File: config.mk
export PLATFORM = asap7
export DESIGN_NAME = mac_tx_sched
export DESIGN_NICKNAME = d
export VERILOG_FILES = /design/src/rtl/mac_tx_sched.sv
export SDC_FILE = /design/constraint.sdc
export NUM_CORES = 1
export LEC_CHECK = 0
export ABC_CLOCK_PERIOD_IN_PS = 212
export BUFFER_PORTS_ARGS = -buffer_cell BUFx2_ASAP7_75t_R
export CAP_MARGIN = 15
export CORE_AREA = 1 1 30.4 30.6
export CORNER = BC
export DETAILED_ROUTE_END_ITERATION = 12
export DIE_AREA = 0 0 31.4 31.6
export PLACE_DENSITY = 0.58
export SETUP_SLACK_MARGIN = 10.0
export SYNTH_ARGS = -nofsm -noshare
export SYNTH_HDL_FRONTEND = slang
export SYNTH_SLANG_ARGS = --single-unit
export TNS_END_PERCENT = 20
File: constraint.sdc
# times in ps, capacitances in fF
create_clock -name clk -period 212 [get_ports clk]
set_clock_uncertainty 10 [all_clocks]
set_input_delay 42.4 -clock clk [delete_from_list [all_inputs] [get_ports clk]]
set_output_delay 42.4 -clock clk [all_outputs]
set_load 2 [all_outputs]
File: src/rtl/mac_tx_sched.sv
// mac_tx_sched: round-robin arbiter sharing one RMII frame transmitter.
// Latches a hash + MAC, handshakes the transmitter, then holds off one IFG.
module mac_tx_sched #(
  parameter int N_REQ       = 4,
  parameter int IFG_CYCLES  = 48,
  parameter int ACK_TIMEOUT = 15
) (
  input  logic                 clk,
  input  logic                 rst,
  input  logic [N_REQ-1:0]     req_valid,
  input  logic [N_REQ*128-1:0] req_data,
  input  logic [N_REQ*48-1:0]  req_dst_mac,
  output logic [N_REQ-1:0]     req_ack,
  output logic                 tx_valid,
  output logic [127:0]         tx_data,
  output logic [47:0]          tx_dst_mac,
  input  logic                 tx_ready,
  output logic [15:0]          frames_sent,
  output logic                 err_timeout
);

  localparam int IW = $clog2(N_REQ);
  localparam int GW = $clog2(IFG_CYCLES);
  localparam int TW = $clog2(ACK_TIMEOUT + 1);

  typedef enum logic [1:0] {
    IDLE,
    HOLD,
    BUSY,
    GAP
  } state_t;

  state_t          state;
  state_t          state_nx;
  logic [IW-1:0]   last;
  logic [IW-1:0]   win;
  logic [IW-1:0]   cand;
  logic            found;
  logic            grant;
  logic            tmo_hit;
  logic            gap_done;
  logic [GW-1:0]   gap_cnt;
  logic [TW-1:0]   tmo_cnt;
  logic [127:0]    data_arr [N_REQ];
  logic [47:0]     mac_arr  [N_REQ];

  for (genvar g = 0; g < N_REQ; g++) begin : g_slice
    assign data_arr[g] = req_data[128*g +: 128];
    assign mac_arr[g]  = req_dst_mac[48*g +: 48];
  end

  // Nearest valid requester after the previous winner, wrapping around.
  always_comb begin
    win   = last;
    cand  = last;
    found = 1'b0;
    for (int k = N_REQ; k >= 1; k--) begin
      cand = IW'((int'(last) + k) % N_REQ);
      if (req_valid[cand]) begin
        win   = cand;
        found = 1'b1;
      end
    end
  end

  assign grant    = (state == IDLE) && tx_ready && found;
  assign tmo_hit  = (tmo_cnt == TW'(ACK_TIMEOUT - 1));
  assign gap_done = (gap_cnt == '0);

  // State register.
  always_ff @(posedge clk or negedge rst) begin
    if (!rst) state <= IDLE;
    else      state <= state_nx;
  end

  // Next-state; a ready drop in HOLD beats the timeout.
  always_comb begin
    state_nx = state;
    case (state)
      IDLE: if (grant) state_nx = HOLD;
      HOLD: begin
        if (!tx_ready)    state_nx = BUSY;
        else if (tmo_hit) state_nx = GAP;
      end
      BUSY: if (tx_ready) state_nx = GAP;
      GAP:  if (gap_done) state_nx = IDLE;
      default: state_nx = IDLE;
    endcase
  end

  // Grant latch, handshake, counters and status.
  always_ff @(posedge clk or negedge rst) begin
    if (!rst) begin
      last        <= IW'(N_REQ - 1);
      req_ack     <= '0;
      tx_valid    <= 1'b0;
      tx_data     <= '0;
      tx_dst_mac  <= '0;
      frames_sent <= '0;
      err_timeout <= 1'b0;
      gap_cnt     <= '0;
      tmo_cnt     <= '0;
    end else begin
      req_ack <= '0;
      case (state)
        IDLE: begin
          if (grant) begin
            req_ack    <= N_REQ'(1) << win;
            tx_valid   <= 1'b1;
            tx_data    <= data_arr[win];
            tx_dst_mac <= mac_arr[win];
            last       <= win;
            tmo_cnt    <= '0;
          end
        end
        HOLD: begin
          if (!tx_ready) begin
            tx_valid <= 1'b0;
          end else if (tmo_hit) begin
            tx_valid    <= 1'b0;
            err_timeout <= 1'b1;
            gap_cnt     <= GW'(IFG_CYCLES - 1);
          end else begin
            tmo_cnt <= tmo_cnt + TW'(1);
          end
        end
        BUSY: begin
          if (tx_ready) begin
            frames_sent <= frames_sent + 16'd1;
            gap_cnt     <= GW'(IFG_CYCLES - 1);
          end
        end
        GAP: begin
          if (!gap_done) gap_cnt <= gap_cnt - GW'(1);
        end
        default: ;
      endcase
    end
  end

endmodule

# --- Yosys cells after proc, flatten, opt, wreduce, memory -nomap -nowiden ---
# Index checks and enable logic that the tools add are counted.
# W data, S select, Z words.
word_totals:
  regBits: 212
  in_bits: 711
classes:
  add_sub_neg: 7
  magnitude_cmp: 5
  n_eq_ne: 12
  shifts: 1
  mux: 43
  bitwise_logic: 1
  reduce_logical: 13
ops:
  columns: ["op", "n"]
  rows:
  - ["$bmux W128 S2", 1]
  - ["$mux W128", 2]
  - ["$bmux W48 S2", 1]
  - ["$mux W48", 2]
  - ["$mux W6", 4]
  - ["$mux W4", 5]
  - ["$mux W2", 9]
  - ["$pmux W6 S3", 1]
  - ["$add A16 B1 Y16 const B", 1]
  - ["$ne A2 B2 Y1 const B", 7]
  - ["$lt A2 B3 Y1 const B", 4]
  - ["$mux W1", 11]
  - ["$bmux W1 S2", 4]
  - ["$pmux W2 S4", 1]
  - ["$pmux W4 S2", 1]
  - ["$reduce_and A4 Y1", 2]
  - ["$logic_not A6 Y1", 1]
  - ["$reduce_and A3 Y1", 2]
  - ["$sub A6 B1 Y6 const B", 1]
  - ["$reduce_and A5 Y1", 1]
  - ["$add A2 B1 Y2 const B", 2]
  - ["$add A2 B2 Y2 const B", 2]
  - ["$add A4 B1 Y4 const B", 1]
  - ["$eq A2 B2 Y1 const B", 2]
  - ["12 further kinds", 14]

# --- Depth between registers and ports, before layout ---
# Gate-level depths: netlist of the first run.
logic_depth:
  ltp_word: 11
  depth_mapped: 9

# --- Worst setup path after synthesis of the first run ---
# No wires, ideal clock.
synth_timing:
  path_kind: "register to register"
  from: "reg last[0]"
  to: "reg tx_data[32]"
  setup_time_ps: 14.9
  t_arrival_ps: 199.3
  setup_slack_ps: -12.2
  stages_incl_launch_ff: 10
  path_buffers: 3
  path_cell_list: "DFFASRHQNx1 NAND2x1 OA211x2 AO21x2 NOR2x1 BUFx3 BUFx6f BUFx3 OA21x2 AO221x1"
synth_between:
  elab_chain_len: 11
synth_rtl:
  columns: ["element", "line_no", "rtl"]
  rows:
  - ["from (decl)", "35", "logic [IW-1:0] last;"]
  - ["from (signal assigned)", "94", "last <= IW'(N_REQ - 1);"]
  - ["from (signal assigned)", "112", "last <= win;"]
  - ["$add A2 B1 Y2", "58", "cand = IW'((int'(last) + k) % N_REQ);"]
  - ["$bmux W1 S2", "59", "if (req_valid[cand]) begin"]
  - ["$mux W1 (not written as such)", "59", null]
  - ["$mux W2 (4 in series)", "59", null]
  - ["$not A2 Y3 (not written as such)", "110", "tx_data <= data_arr[win];"]
  - ["$bmux W128 S2", "110", null]
  - ["$mux W128 (not written as such) (2 in series)", "110", null]
  - ["to (signal assigned)", "110", null]
  - ["to (decl)", "15", "output logic [127:0] tx_data,"]
# Parallel ways exist; a longest one is shown, timed or not. The select of a mux whose other input is x is not followed.
# A chain may end at the register's enable or synchronous reset.

# --- Final worst setup path of the first run ---
layout_timing:
  from: "reg last[0]"
  to: "reg tx_data[49]"
# Same word-level chain as after synthesis.

==> results.py, run 1 <==
metrics = {
    "layout": {
        "drive_above_1_share_pct": 64.1,
        "final_area_um2": 339,
        "num_antenna_cells": 0,
        "instances_no_fill": 3479,
        "area_growth_pct": 56.9,
        "finalNetCount": 3910,
    },
    "route": {
        "vias": 23357,
        "drtIter0Drc": 527,
        "ant_nets": 0,
        "wl_m3_mm": 3.94,
        "drcViolationCount": 0,
        "totalWireLength_mm": 9.13,
        "first_pass_iters": 4,
        "wl_m4_mm": 1.32,
        "wl_m2_mm": 3.11,
        "avgViaCountPerCell": 6.71,
        "wire_per_inst_um": 2.62,
        "highest_layer": "M5",
    },
    "cts": {
        "clockRootBuffer": "BUFx8",
        "cts_tree": "built",
        "clkLatencyLatePin_ps": 64,
        "htree_levels": 1,
        "numCtsBuffers": 15,
        "clk_pin_slew_worst_paths_ps": 21,
        "numClockSinks": 212,
        "clockBufferDepth": 3,
    },
    "placement": {
        "dp_cells": 3109,
        "dpl-instance-area_um2": 302,
        "dp_hpwl_mm": 7.10,
        "port_buffers": 908,
        "place.gp.congestion": 0.636,
    },
    "power_and_ir_drop": {
        "combPwrFrac_pct": 58.0,
        "swShare_pct": 36.2,
        "clkPwrFrac_pct": 14.4,
        "intPower_mw": 5.55,
        "power.switching_mw": 3.14,
        "total_power_mw": 8.69,
        "ir_worst_vdd_v": 0.00768,
        "power_density_nw_per_um2": 25700,
        "seq_power_share_pct": 27.6,
        "leakagePower_nw": 223,
    },
    "floorplan": {
        "io_pins": 909,
        "coreArea_um2": 863,
        "die-area_um2": 992,
        "die_y_um": 31.6,
        "die_w_um": 31.4,
        "num_rows": 109,
        "initial_core_util_pct": 25.0,
    },
    "synth": {
        "synth_top_area_share_pct": 37.2,
        "yosysSeqAreaShare_pct": 37.2,
        "synth_area_um2": 216,
        "ys_ff_latch": 212,
        "synthFlopType": "DFFASRHQNx1",
        "async_flop_share_pct": 100,
        "syn_inst": 1743,
        "synthTopCellsByCount": "AND2x2 (433), DFFASRHQNx1 (212), INVx1 (210), OA21x2 (185), OR3x1 (113)",
        "synth.distinct_cells": 29,
        "avgSynthCellArea_um2": 0.124,
        "yosysWarnings": 1,
        "synth_most_common_cell": "AND2x2",
        "synth_top_area_cell": "DFFASRHQNx1",
        "yosys-top-cells-area": "DFFASRHQNx1 (37%), AND2x2 (18%), OA21x2 (8.8%), AO32x1 (5.6%), AO221x1 (4.9%)",
    },
    "sta": {
        "finalCriticalPeriod_ps": 250,
        "fin_hold_ws_ps": 3.32,
        "fmax_mhz": 3990,
        "final-max-slew-violation-count": 0,
        "setup_viol": 178,
        "final.setup.worst_slack_ps": -38.5,
        "timing.final.crit_share_pct": 118,
        "tightestPinTransition_ps": 73.2,
        "rsz0062_at_grt": "true",
        "max_slew_margin_pct": 77.1,
        "hold_viol_final": 0,
    },
    "critical_path": {
        "worst-path-max-fanout": 32,
        "cp-end-kind": "flip-flop",
        "worstSetupPathType": "reg2reg",
        "cp.required_ps": 264,
        "r2r_cells": 8,
        "cp.arrival_ps": 303,
        "cp-start-kind": "flip-flop",
    },
    "outcome": {
        "violations": "negative setup slack",
        "status": "finished, violations left",
    },
    "worst_hold_path": {
        "min_path_type": "in2reg",
        "holdPathStages": 4,
    },
    "grt": {
        "grt_pass1_vias": 21669,
        "grtUsageTotal_pct": 10.6,
        "grt_max_degree": 41,
        "gr-total-overflow": 0,
        "grt_pass1_wl_mm": 13.0,
    },
    "job": {
        "cap_viol_max_count": 0,
    },
}
[worst paths after layout]
kind                                               from                    endpoint  slack [ps]
worst min register to register  err_timeout$_DFFE_PN0P_     err_timeout$_DFFE_PN0P_          28
max in group asynchronous                           rst  tx_dst_mac[33]$_DFFE_PN0P_         150
worst max-delay path                last[0]$_DFFE_PN1P_     tx_data[49]$_DFFE_PN0P_         -38
worst min-delay path                      req_data[476]     tx_data[92]$_DFFE_PN0P_           3
min in group asynchronous                           rst  frames_sent[4]$_DFFE_PN0P_           8
worst max register to register      last[0]$_DFFE_PN1P_     tx_data[49]$_DFFE_PN0P_         -38
[placed cells by master (no fill, tap or decap), types with 12 or more instances in the layout]
cell         instances
BUFx2             1222
BUFx3               77
BUFx12f             18
AO21x1              84
TIEHIx1            212
AO221x1             73
OA21x2             185
AND2x4              23
OR3x1              113
INVx1              205
DFFASRHQNx1        212
XNOR2x2             12
BUFx16f             15
AND2x2             411
AND3x1             108
BUFx6f              46
AO32x1             103
[repair_timing]
| item | CTS | global route |
|---|---|---|
| resized for setup | 68 | 34 |
| pin swaps | 43 | 10 |
| gates cloned | 12 | 2 |
| hold buffers | 322 | 0 |
| setup endpoints to repair | 198 | 199 |
| hold endpoints to repair | 193 | 0 |
| setup buffers | 10 | 0 |
[critical path, stage by stage (launching register included)]
cell         delay [ps]
DFFASRHQNx1          49
NAND2x1              11
OA211x2              29
OA21x2               21
BUFx6f               16
BUFx6f               21
AND2x2               26
OA21x2               20
OR3x1                20
[metal layers]
metal  up-vias  GRT usage [%]
M7           -              0
M6           0              0
M5           0           4.84
M4         575           5.15
M3        1968           19.3
M2       12171           22.9
M1        8643              -
[flip-flops by register name (all words and copies together), names as in the netlist, 2 cells and up]
signal	cells
gap_cnt	6
tx_dst_mac	48
req_ack	4
state	2
tx_data	128
frames_sent	16
last	2
tmo_cnt	4
[area by class of cell]
class                           instances  area [µm²]
Clock buffer                           20        4.94
Clock inverter                          4       0.583
Fill cell                            4381         524
Inverter                              210        9.27
Multi-Input combinational cell       1168         115
Sequential cell                       212        80.4
Tap cell                              273        7.96
Tie cell                              212        9.27
Timing Repair Buffer                 1380         111
[stage by stage]
stage	worst slack, ps	TNS (ps)	util [%]
2_1_floorplan	-8.62	-789	-
4_1_cts	-32.7	-4469	39.0
6_report	-38.5	-4776	39.2
3_3_place_gp	-40.1	-5580	35.0
5_1_grt	-43.9	-6296	39.2
3_5_place_dp	-41.4	-5750	35.0
[logic make-up after synthesis]
logic type             share of synthesized area, %
AND/OR/NAND/NOR                                28.2
AO/OA/AOI/OAI                                  23.7
buffers and inverters                          9.91
flip-flops                                     37.2
XOR/XNOR                                      0.966
other                                        0.0203
[power groups by stage]
stage | Clock, mW | Combinational, mW | Sequential (mW)
floorplan | 0 | 3.08 | 2.44
global placement | 0 | 4.63 | 2.43
detailed placement | 0 | 4.63 | 2.43
CTS | 1.27 | 4.99 | 2.40
global route | 1.31 | 5.25 | 2.43
finish | 1.25 | 5.04 | 2.40
No activity file was read; power rests on OpenSTA's default activity.
==> run 2: changes to the inputs <==
--- a/config.mk
+++ b/config.mk
@@ -17,4 +17,3 @@
 export SYNTH_ARGS = -nofsm -noshare
 export SYNTH_HDL_FRONTEND = slang
 export SYNTH_SLANG_ARGS = --single-unit
-export TNS_END_PERCENT = 20
==> results.py, run 2 (synthesis gave the netlist of run 1 again) <==
metrics = {
    "placement": {
        "dp_slack_ps": -34.2,
        "dp_hpwl_mm": 7.09,
        "place.gp.congestion": 0.619,
        "port_buffers": 908,
    },
    "route": {
        "drtIter0Drc": 499,
        "ant_nets": 0,
        "drcViolationCount": 0,
        "totalWireLength_mm": 9.60,
        "vias": 24899,
        "avgViaCountPerCell": 6.74,
        "first_pass_iters": 4,
        "wire_per_inst_um": 2.60,
    },
    "sta": {
        "fmax_mhz": 4020,
        "tightestPinTransition_ps": 78.2,
        "finalSetupTns_ps": -5258,
        "fin_hold_ws_ps": 5.97,
        "final.setup.worst_slack_ps": -36.5,
        "hold_viol_final": 0,
        "timing.final.crit_share_pct": 117,
        "rsz0062_at_grt": "true",
        "setup_viol": 180,
        "final-max-slew-violation-count": 0,
        "max_slew_margin_pct": 75.6,
        "finalCriticalPeriod_ps": 248,
    },
    "critical_path": {
        "cp-start-kind": "flip-flop",
        "cp.arrival_ps": 288,
        "cp.required_ps": 251,
        "worstSetupPathType": "reg2reg",
        "cp-end-kind": "flip-flop",
        "worst-path-max-fanout": 14,
    },
    "layout": {
        "num_antenna_cells": 0,
        "layout_commonest_cell": "BUFx2",
        "final_cell_mix": "BUFx2 (1410), AND2x2 (396), DFFASRHQNx1 (212), TIEHIx1 (212), INVx1 (210)",
        "multi_input_area_um2": 117,
        "regMostFlops": "tx_data",
        "drive_above_1_share_pct": 66.1,
        "largest_reg_flops": 128,
        "reg_top3": "tx_data x128, tx_dst_mac x48, frames_sent x16",
        "area_growth_pct": 66.6,
        "seqCellArea_um2": 80.4,
        "nFillCells": 4321,
        "finalNetCount": 4124,
    },
    "power_and_ir_drop": {
        "ir_worst_vdd_v": 0.00855,
        "power_density_nw_per_um2": 24900,
        "leakagePower_nw": 240,
        "total_power_mw": 8.96,
    },
    "outcome": {
        "violations": "negative setup slack",
        "status": "finished, violations left",
    },
    "floorplan": {
        "initial_core_util_pct": 25.0,
        "die_w_um": 31.4,
        "coreArea_um2": 863,
        "die-area_um2": 992,
        "die_y_um": 31.6,
        "num_rows": 109,
        "io_pins": 909,
    },
    "cts": {
        "clockRootBuffer": "BUFx8",
        "cts_tree": "built",
        "clk_pin_slew_worst_paths_ps": 15,
        "numClockSinks": 212,
        "numCtsBuffers": 15,
        "clockBufferDepth": 3,
        "htree_levels": 1,
        "clkLatencyLatePin_ps": 66,
    },
    "grt": {
        "grtUsageTotal_pct": 10.9,
        "grt_pass1_vias": 23068,
        "grt_max_degree": 40,
        "gr-total-overflow": 0,
        "grt_pass1_wl_mm": 13.5,
    },
    "job": {
        "cap_viol_max_count": 0,
    },
    "worst_hold_path": {
        "min_path_type": "in2reg",
    },
}
run 2: cell types whose count changed in the layout (fill, tap and decap cells not counted), moves of 5 or more:
cell,before,now
INVx1,205,210
BUFx12f,18,47
BUFx2,1222,1410
AND2x2,411,396
AND2x4,23,37
BUFx3,77,68
run 2: metal layers:
| metal | vias up | GRT usage [%] | wire [µm] |
|---|---|---|---|
| M7 | - | 0 | 0 |
| M6 | 0 | 0 | 0 |
| M5 | 6 | 4.81 | 764 |
| M4 | 585 | 5.48 | 1470 |
| M3 | 2382 | 20.4 | 4160 |
| M2 | 12855 | 23.3 | 3200 |
| M1 | 9071 | - | - |
run 2: layout make-up:
cell class	instances	area share (%)
Timing Repair Buffer	1593	36.3
Multi-Input combinational cell	1169	32.4
Sequential cell	212	22.4
Tie cell	212	2.58
Inverter	210	2.56
Tap cell	273	2.21
Clock buffer	20	1.48
Clock inverter	3	0.0852
run 2: critical path: stages, from the launching register on:
cell and delay, ps:
DFFASRHQNx1 49, NAND2x1 16, OA211x2 24, OA21x2 24
BUFx12f 16, BUFx4 31, AND2x2 19, AO21x1 11
AO221x1 18
run 2: worst paths after layout:
kind,from,endpoint,slack [ps],cells past startpoint
min in group asynchronous,rst,tx_data[37]$_DFFE_PN0P_,13,3
min reg2reg,err_timeout$_DFFE_PN0P_,err_timeout$_DFFE_PN0P_,28,1
max,last[0]$_DFFE_PN1P_,tx_data[32]$_DFFE_PN0P_,-36,8
max in group asynchronous,rst,tx_data[21]$_DFFE_PN0P_,140,3
min,req_data[127],tx_data[127]$_DFFE_PN0P_,6,4
max reg2reg,last[0]$_DFFE_PN1P_,tx_data[32]$_DFFE_PN0P_,-36,8
run 2: repair_timing:
action	4_1_cts	5_1_grt
setup buffers	12	11
gates cloned	14	17
resized for setup	91	88
pin swaps	2	20
endpoints found under the hold margin	189	0
hold buffers	501	0
setup endpoints to repair	202	210
run 2: per-stage QoR:
stage,cells,util [%],area (µm²)
final,3692,41.6,359
after global routing,3692,41.6,359
after CTS,3664,40.7,351
after detailed placement,3114,35.0,302
after global placement,3114,35.0,302
after floorplan,1954,-,227
run 2: power by group:
part | internal [mW] | switching (mW)
Sequential | 2.19 | 0.217
Combinational | 2.84 | 2.41
Clock | 0.714 | 0.596
==> run 3: changes to the inputs <==
--- a/config.mk
+++ b/config.mk
@@ -5,14 +5,16 @@
 export SDC_FILE = /design/constraint.sdc
 export NUM_CORES = 1
 export LEC_CHECK = 0
-export ABC_CLOCK_PERIOD_IN_PS = 212
+export ABC_CLOCK_PERIOD_IN_PS = 240
 export BUFFER_PORTS_ARGS = -buffer_cell BUFx2_ASAP7_75t_R
 export CAP_MARGIN = 15
 export CORE_AREA = 1 1 30.4 30.6
 export CORNER = BC
+export CTS_CLUSTER_DIAMETER = 20
 export DETAILED_ROUTE_END_ITERATION = 12
 export DIE_AREA = 0 0 31.4 31.6
-export PLACE_DENSITY = 0.58
+export PLACE_DENSITY = 0.56
+export RECOVER_POWER = 50
 export SETUP_SLACK_MARGIN = 10.0
 export SYNTH_ARGS = -nofsm -noshare
 export SYNTH_HDL_FRONTEND = slang
==> constraint.sdc (replaced) <==
# times in ps, capacitances in fF
create_clock -name clk -period 240 [get_ports clk]
set_clock_uncertainty 10 [all_clocks]
set_input_delay 48 -clock clk [delete_from_list [all_inputs] [get_ports clk]]
set_output_delay 48 -clock clk [all_outputs]
set_load 2 [all_outputs]
==> results.py, run 3 (synthesis gave the netlist of run 1 again) <==
metrics = {
    "outcome": {
        "status": "finished, violations left",
        "violations": "negative setup slack",
    },
    "job": {
        "cap_viol_max_count": 0,
    },
    "cts": {
        "numClockSinks": 212,
        "clockRootBuffer": "BUFx8",
        "numCtsBuffers": 15,
        "htree_levels": 1,
        "clkLatencyLatePin_ps": 65,
        "cts_tree": "built",
        "clk_pin_slew_worst_paths_ps": 14,
        "clockBufferDepth": 3,
    },
    "critical_path": {
        "r2r_cells": 8,
        "reg2reg_slack_ps": -11,
        "cp-end-kind": "flip-flop",
        "worst-path-max-fanout": 17,
        "cp.required_ps": 288,
        "reg2reg_to": "tx_data[52]$_DFFE_PN0P_",
        "rr_startpoint": "last[1]$_DFFE_PN1P_",
        "worstSetupPathType": "reg2reg",
        "cp-start-kind": "flip-flop",
        "crit_start": "last[1]$_DFFE_PN1P_",
        "cp.arrival_ps": 298,
    },
    "power_and_ir_drop": {
        "leakagePower_nw": 212,
        "power_density_nw_per_um2": 22900,
        "ir_worst_vdd_v": 0.00631,
        "total_power_mw": 7.48,
    },
    "floorplan": {
        "die_y_um": 31.6,
        "coreArea_um2": 863,
        "die-area_um2": 992,
        "io_pins": 909,
        "num_rows": 109,
        "die_w_um": 31.4,
        "initial_core_util_pct": 25.0,
    },
    "layout": {
        "drive_above_1_share_pct": 62.7,
        "seqCellArea_um2": 80.4,
        "layout_commonest_cell": "BUFx2",
        "area_growth_pct": 51.6,
        "regMostFlops": "tx_data",
        "finalNetCount": 3808,
        "final_area_um2": 327,
        "multi_input_area_um2": 114,
        "final_util_pct": 37.9,
        "nFillCells": 4436,
        "num_antenna_cells": 0,
        "reg_top3": "tx_data x128, tx_dst_mac x48, frames_sent x16",
        "largest_reg_flops": 128,
        "final_cell_mix": "BUFx2 (1174), AND2x2 (428), DFFASRHQNx1 (212), TIEHIx1 (212), INVx1 (210)",
    },
    "sta": {
        "tightestPinTransition_ps": 94.9,
        "max_slew_margin_pct": 70.3,
        "finalCriticalPeriod_ps": 251,
        "fmax_mhz": 3990,
        "setup_viol": 110,
        "timing.final.crit_share_pct": 104,
        "rsz0062_at_grt": "true",
        "final-max-slew-violation-count": 0,
        "hold_viol_final": 0,
        "final.setup.worst_slack_ps": -10.5,
    },
    "route": {
        "wl_m3_mm": 3.64,
        "ant_nets": 0,
        "drtIter0Drc": 444,
        "wl_m2_mm": 3.18,
        "wire_per_inst_um": 2.65,
        "drcViolationCount": 0,
        "wl_m4_mm": 1.33,
        "vias": 22710,
        "totalWireLength_mm": 8.96,
        "first_pass_iters": 5,
        "avgViaCountPerCell": 6.72,
    },
    "worst_hold_path": {
        "min_path_type": "in2reg",
        "min_from": "req_data[286]",
        "holdPathStages": 3,
        "min_to": "tx_data[30]$_DFFE_PN0P_",
    },
    "grt": {
        "grt_pass1_wl_mm": 12.7,
        "grt_pass1_vias": 21157,
        "grt_max_degree": 38,
        "gr-total-overflow": 0,
        "grtUsageTotal_pct": 10.3,
    },
    "placement": {
        "place.gp.congestion": 0.610,
        "dp_slack_ps": -14.4,
        "dpl-instance-area_um2": 299,
        "dp_hpwl_mm": 7.05,
        "port_buffers": 908,
    },
}
## run 3: cell types whose count changed in the layout (fill, tap and decap cells not counted), sizes merged
cell  previous run  this run
BUF           1613      1299
AND2           435       434
## run 3: stage by stage
step | cells | setup TNS [ps] | hold WS (ps)
after floorplan | 1954 | 0 | 12.2
after global placement | 3092 | -1194 | 27.3
after detailed placement | 3092 | -1233 | 28.3
after CTS | 3358 | -33.4 | 0.0329
after global routing | 3377 | -1574 | 0.123
final | 3377 | -437 | 4.82
## run 3: report_power, final
part	internal (mW)	switching (mW)	total [mW]
logic	2.25	1.98	4.23
registers	1.93	0.202	2.13
clock network	0.594	0.522	1.12
## run 3: repair_timing
action | CTS | global route
setup buffers | 6 | 3
pin swaps | 17 | 4
hold endpoints to repair | 192 | 12
hold buffers | 235 | 12
setup endpoints to repair | 174 | 177
resized for setup | 43 | 9
gates cloned | 1 | 4
## run 3: layout make-up
cell class	count	share of cell area (%)
tap	273	2.43
clock inverter	3	0.0936
clock buffer	21	1.56
tie	212	2.83
timing repair buffer	1278	30.7
multi-input combinational	1168	35.0
sequential	212	24.6
inverter	210	2.81
## run 3: worst max-delay path: stages (launching register included)
cell	delay (ps)
DFFASRHQNx1	49
INVx1	10
OA211x2	30
OA21x2	21
BUFx6f	17
BUFx4f	30
AND2x2	18
OA21x2	16
AO221x1	21
## run 3: worst max-delay path by stage
stage	endpoint	slack, ps
finish	tx_data[52]$_DFFE_PN0P_	-11
global route	tx_data[41]$_DFFE_PN0P_	-16
CTS	tx_data[32]$_DFFE_PN0P_	-3
detailed placement	tx_data[55]$_DFFE_PN0P_	-14
global placement	tx_data[55]$_DFFE_PN0P_	-15
floorplan	tx_data[32]$_DFFE_PN0P_	16
## run 3: layer usage
metal	vias up	global-route usage [%]	part of all wire (%)
M7	-	0	0
M5	2	5.27	9.1
M4	588	5.79	15
M6	0	0	0
M1	8439	-	-
M2	11800	22.4	35
M3	1881	17.9	41
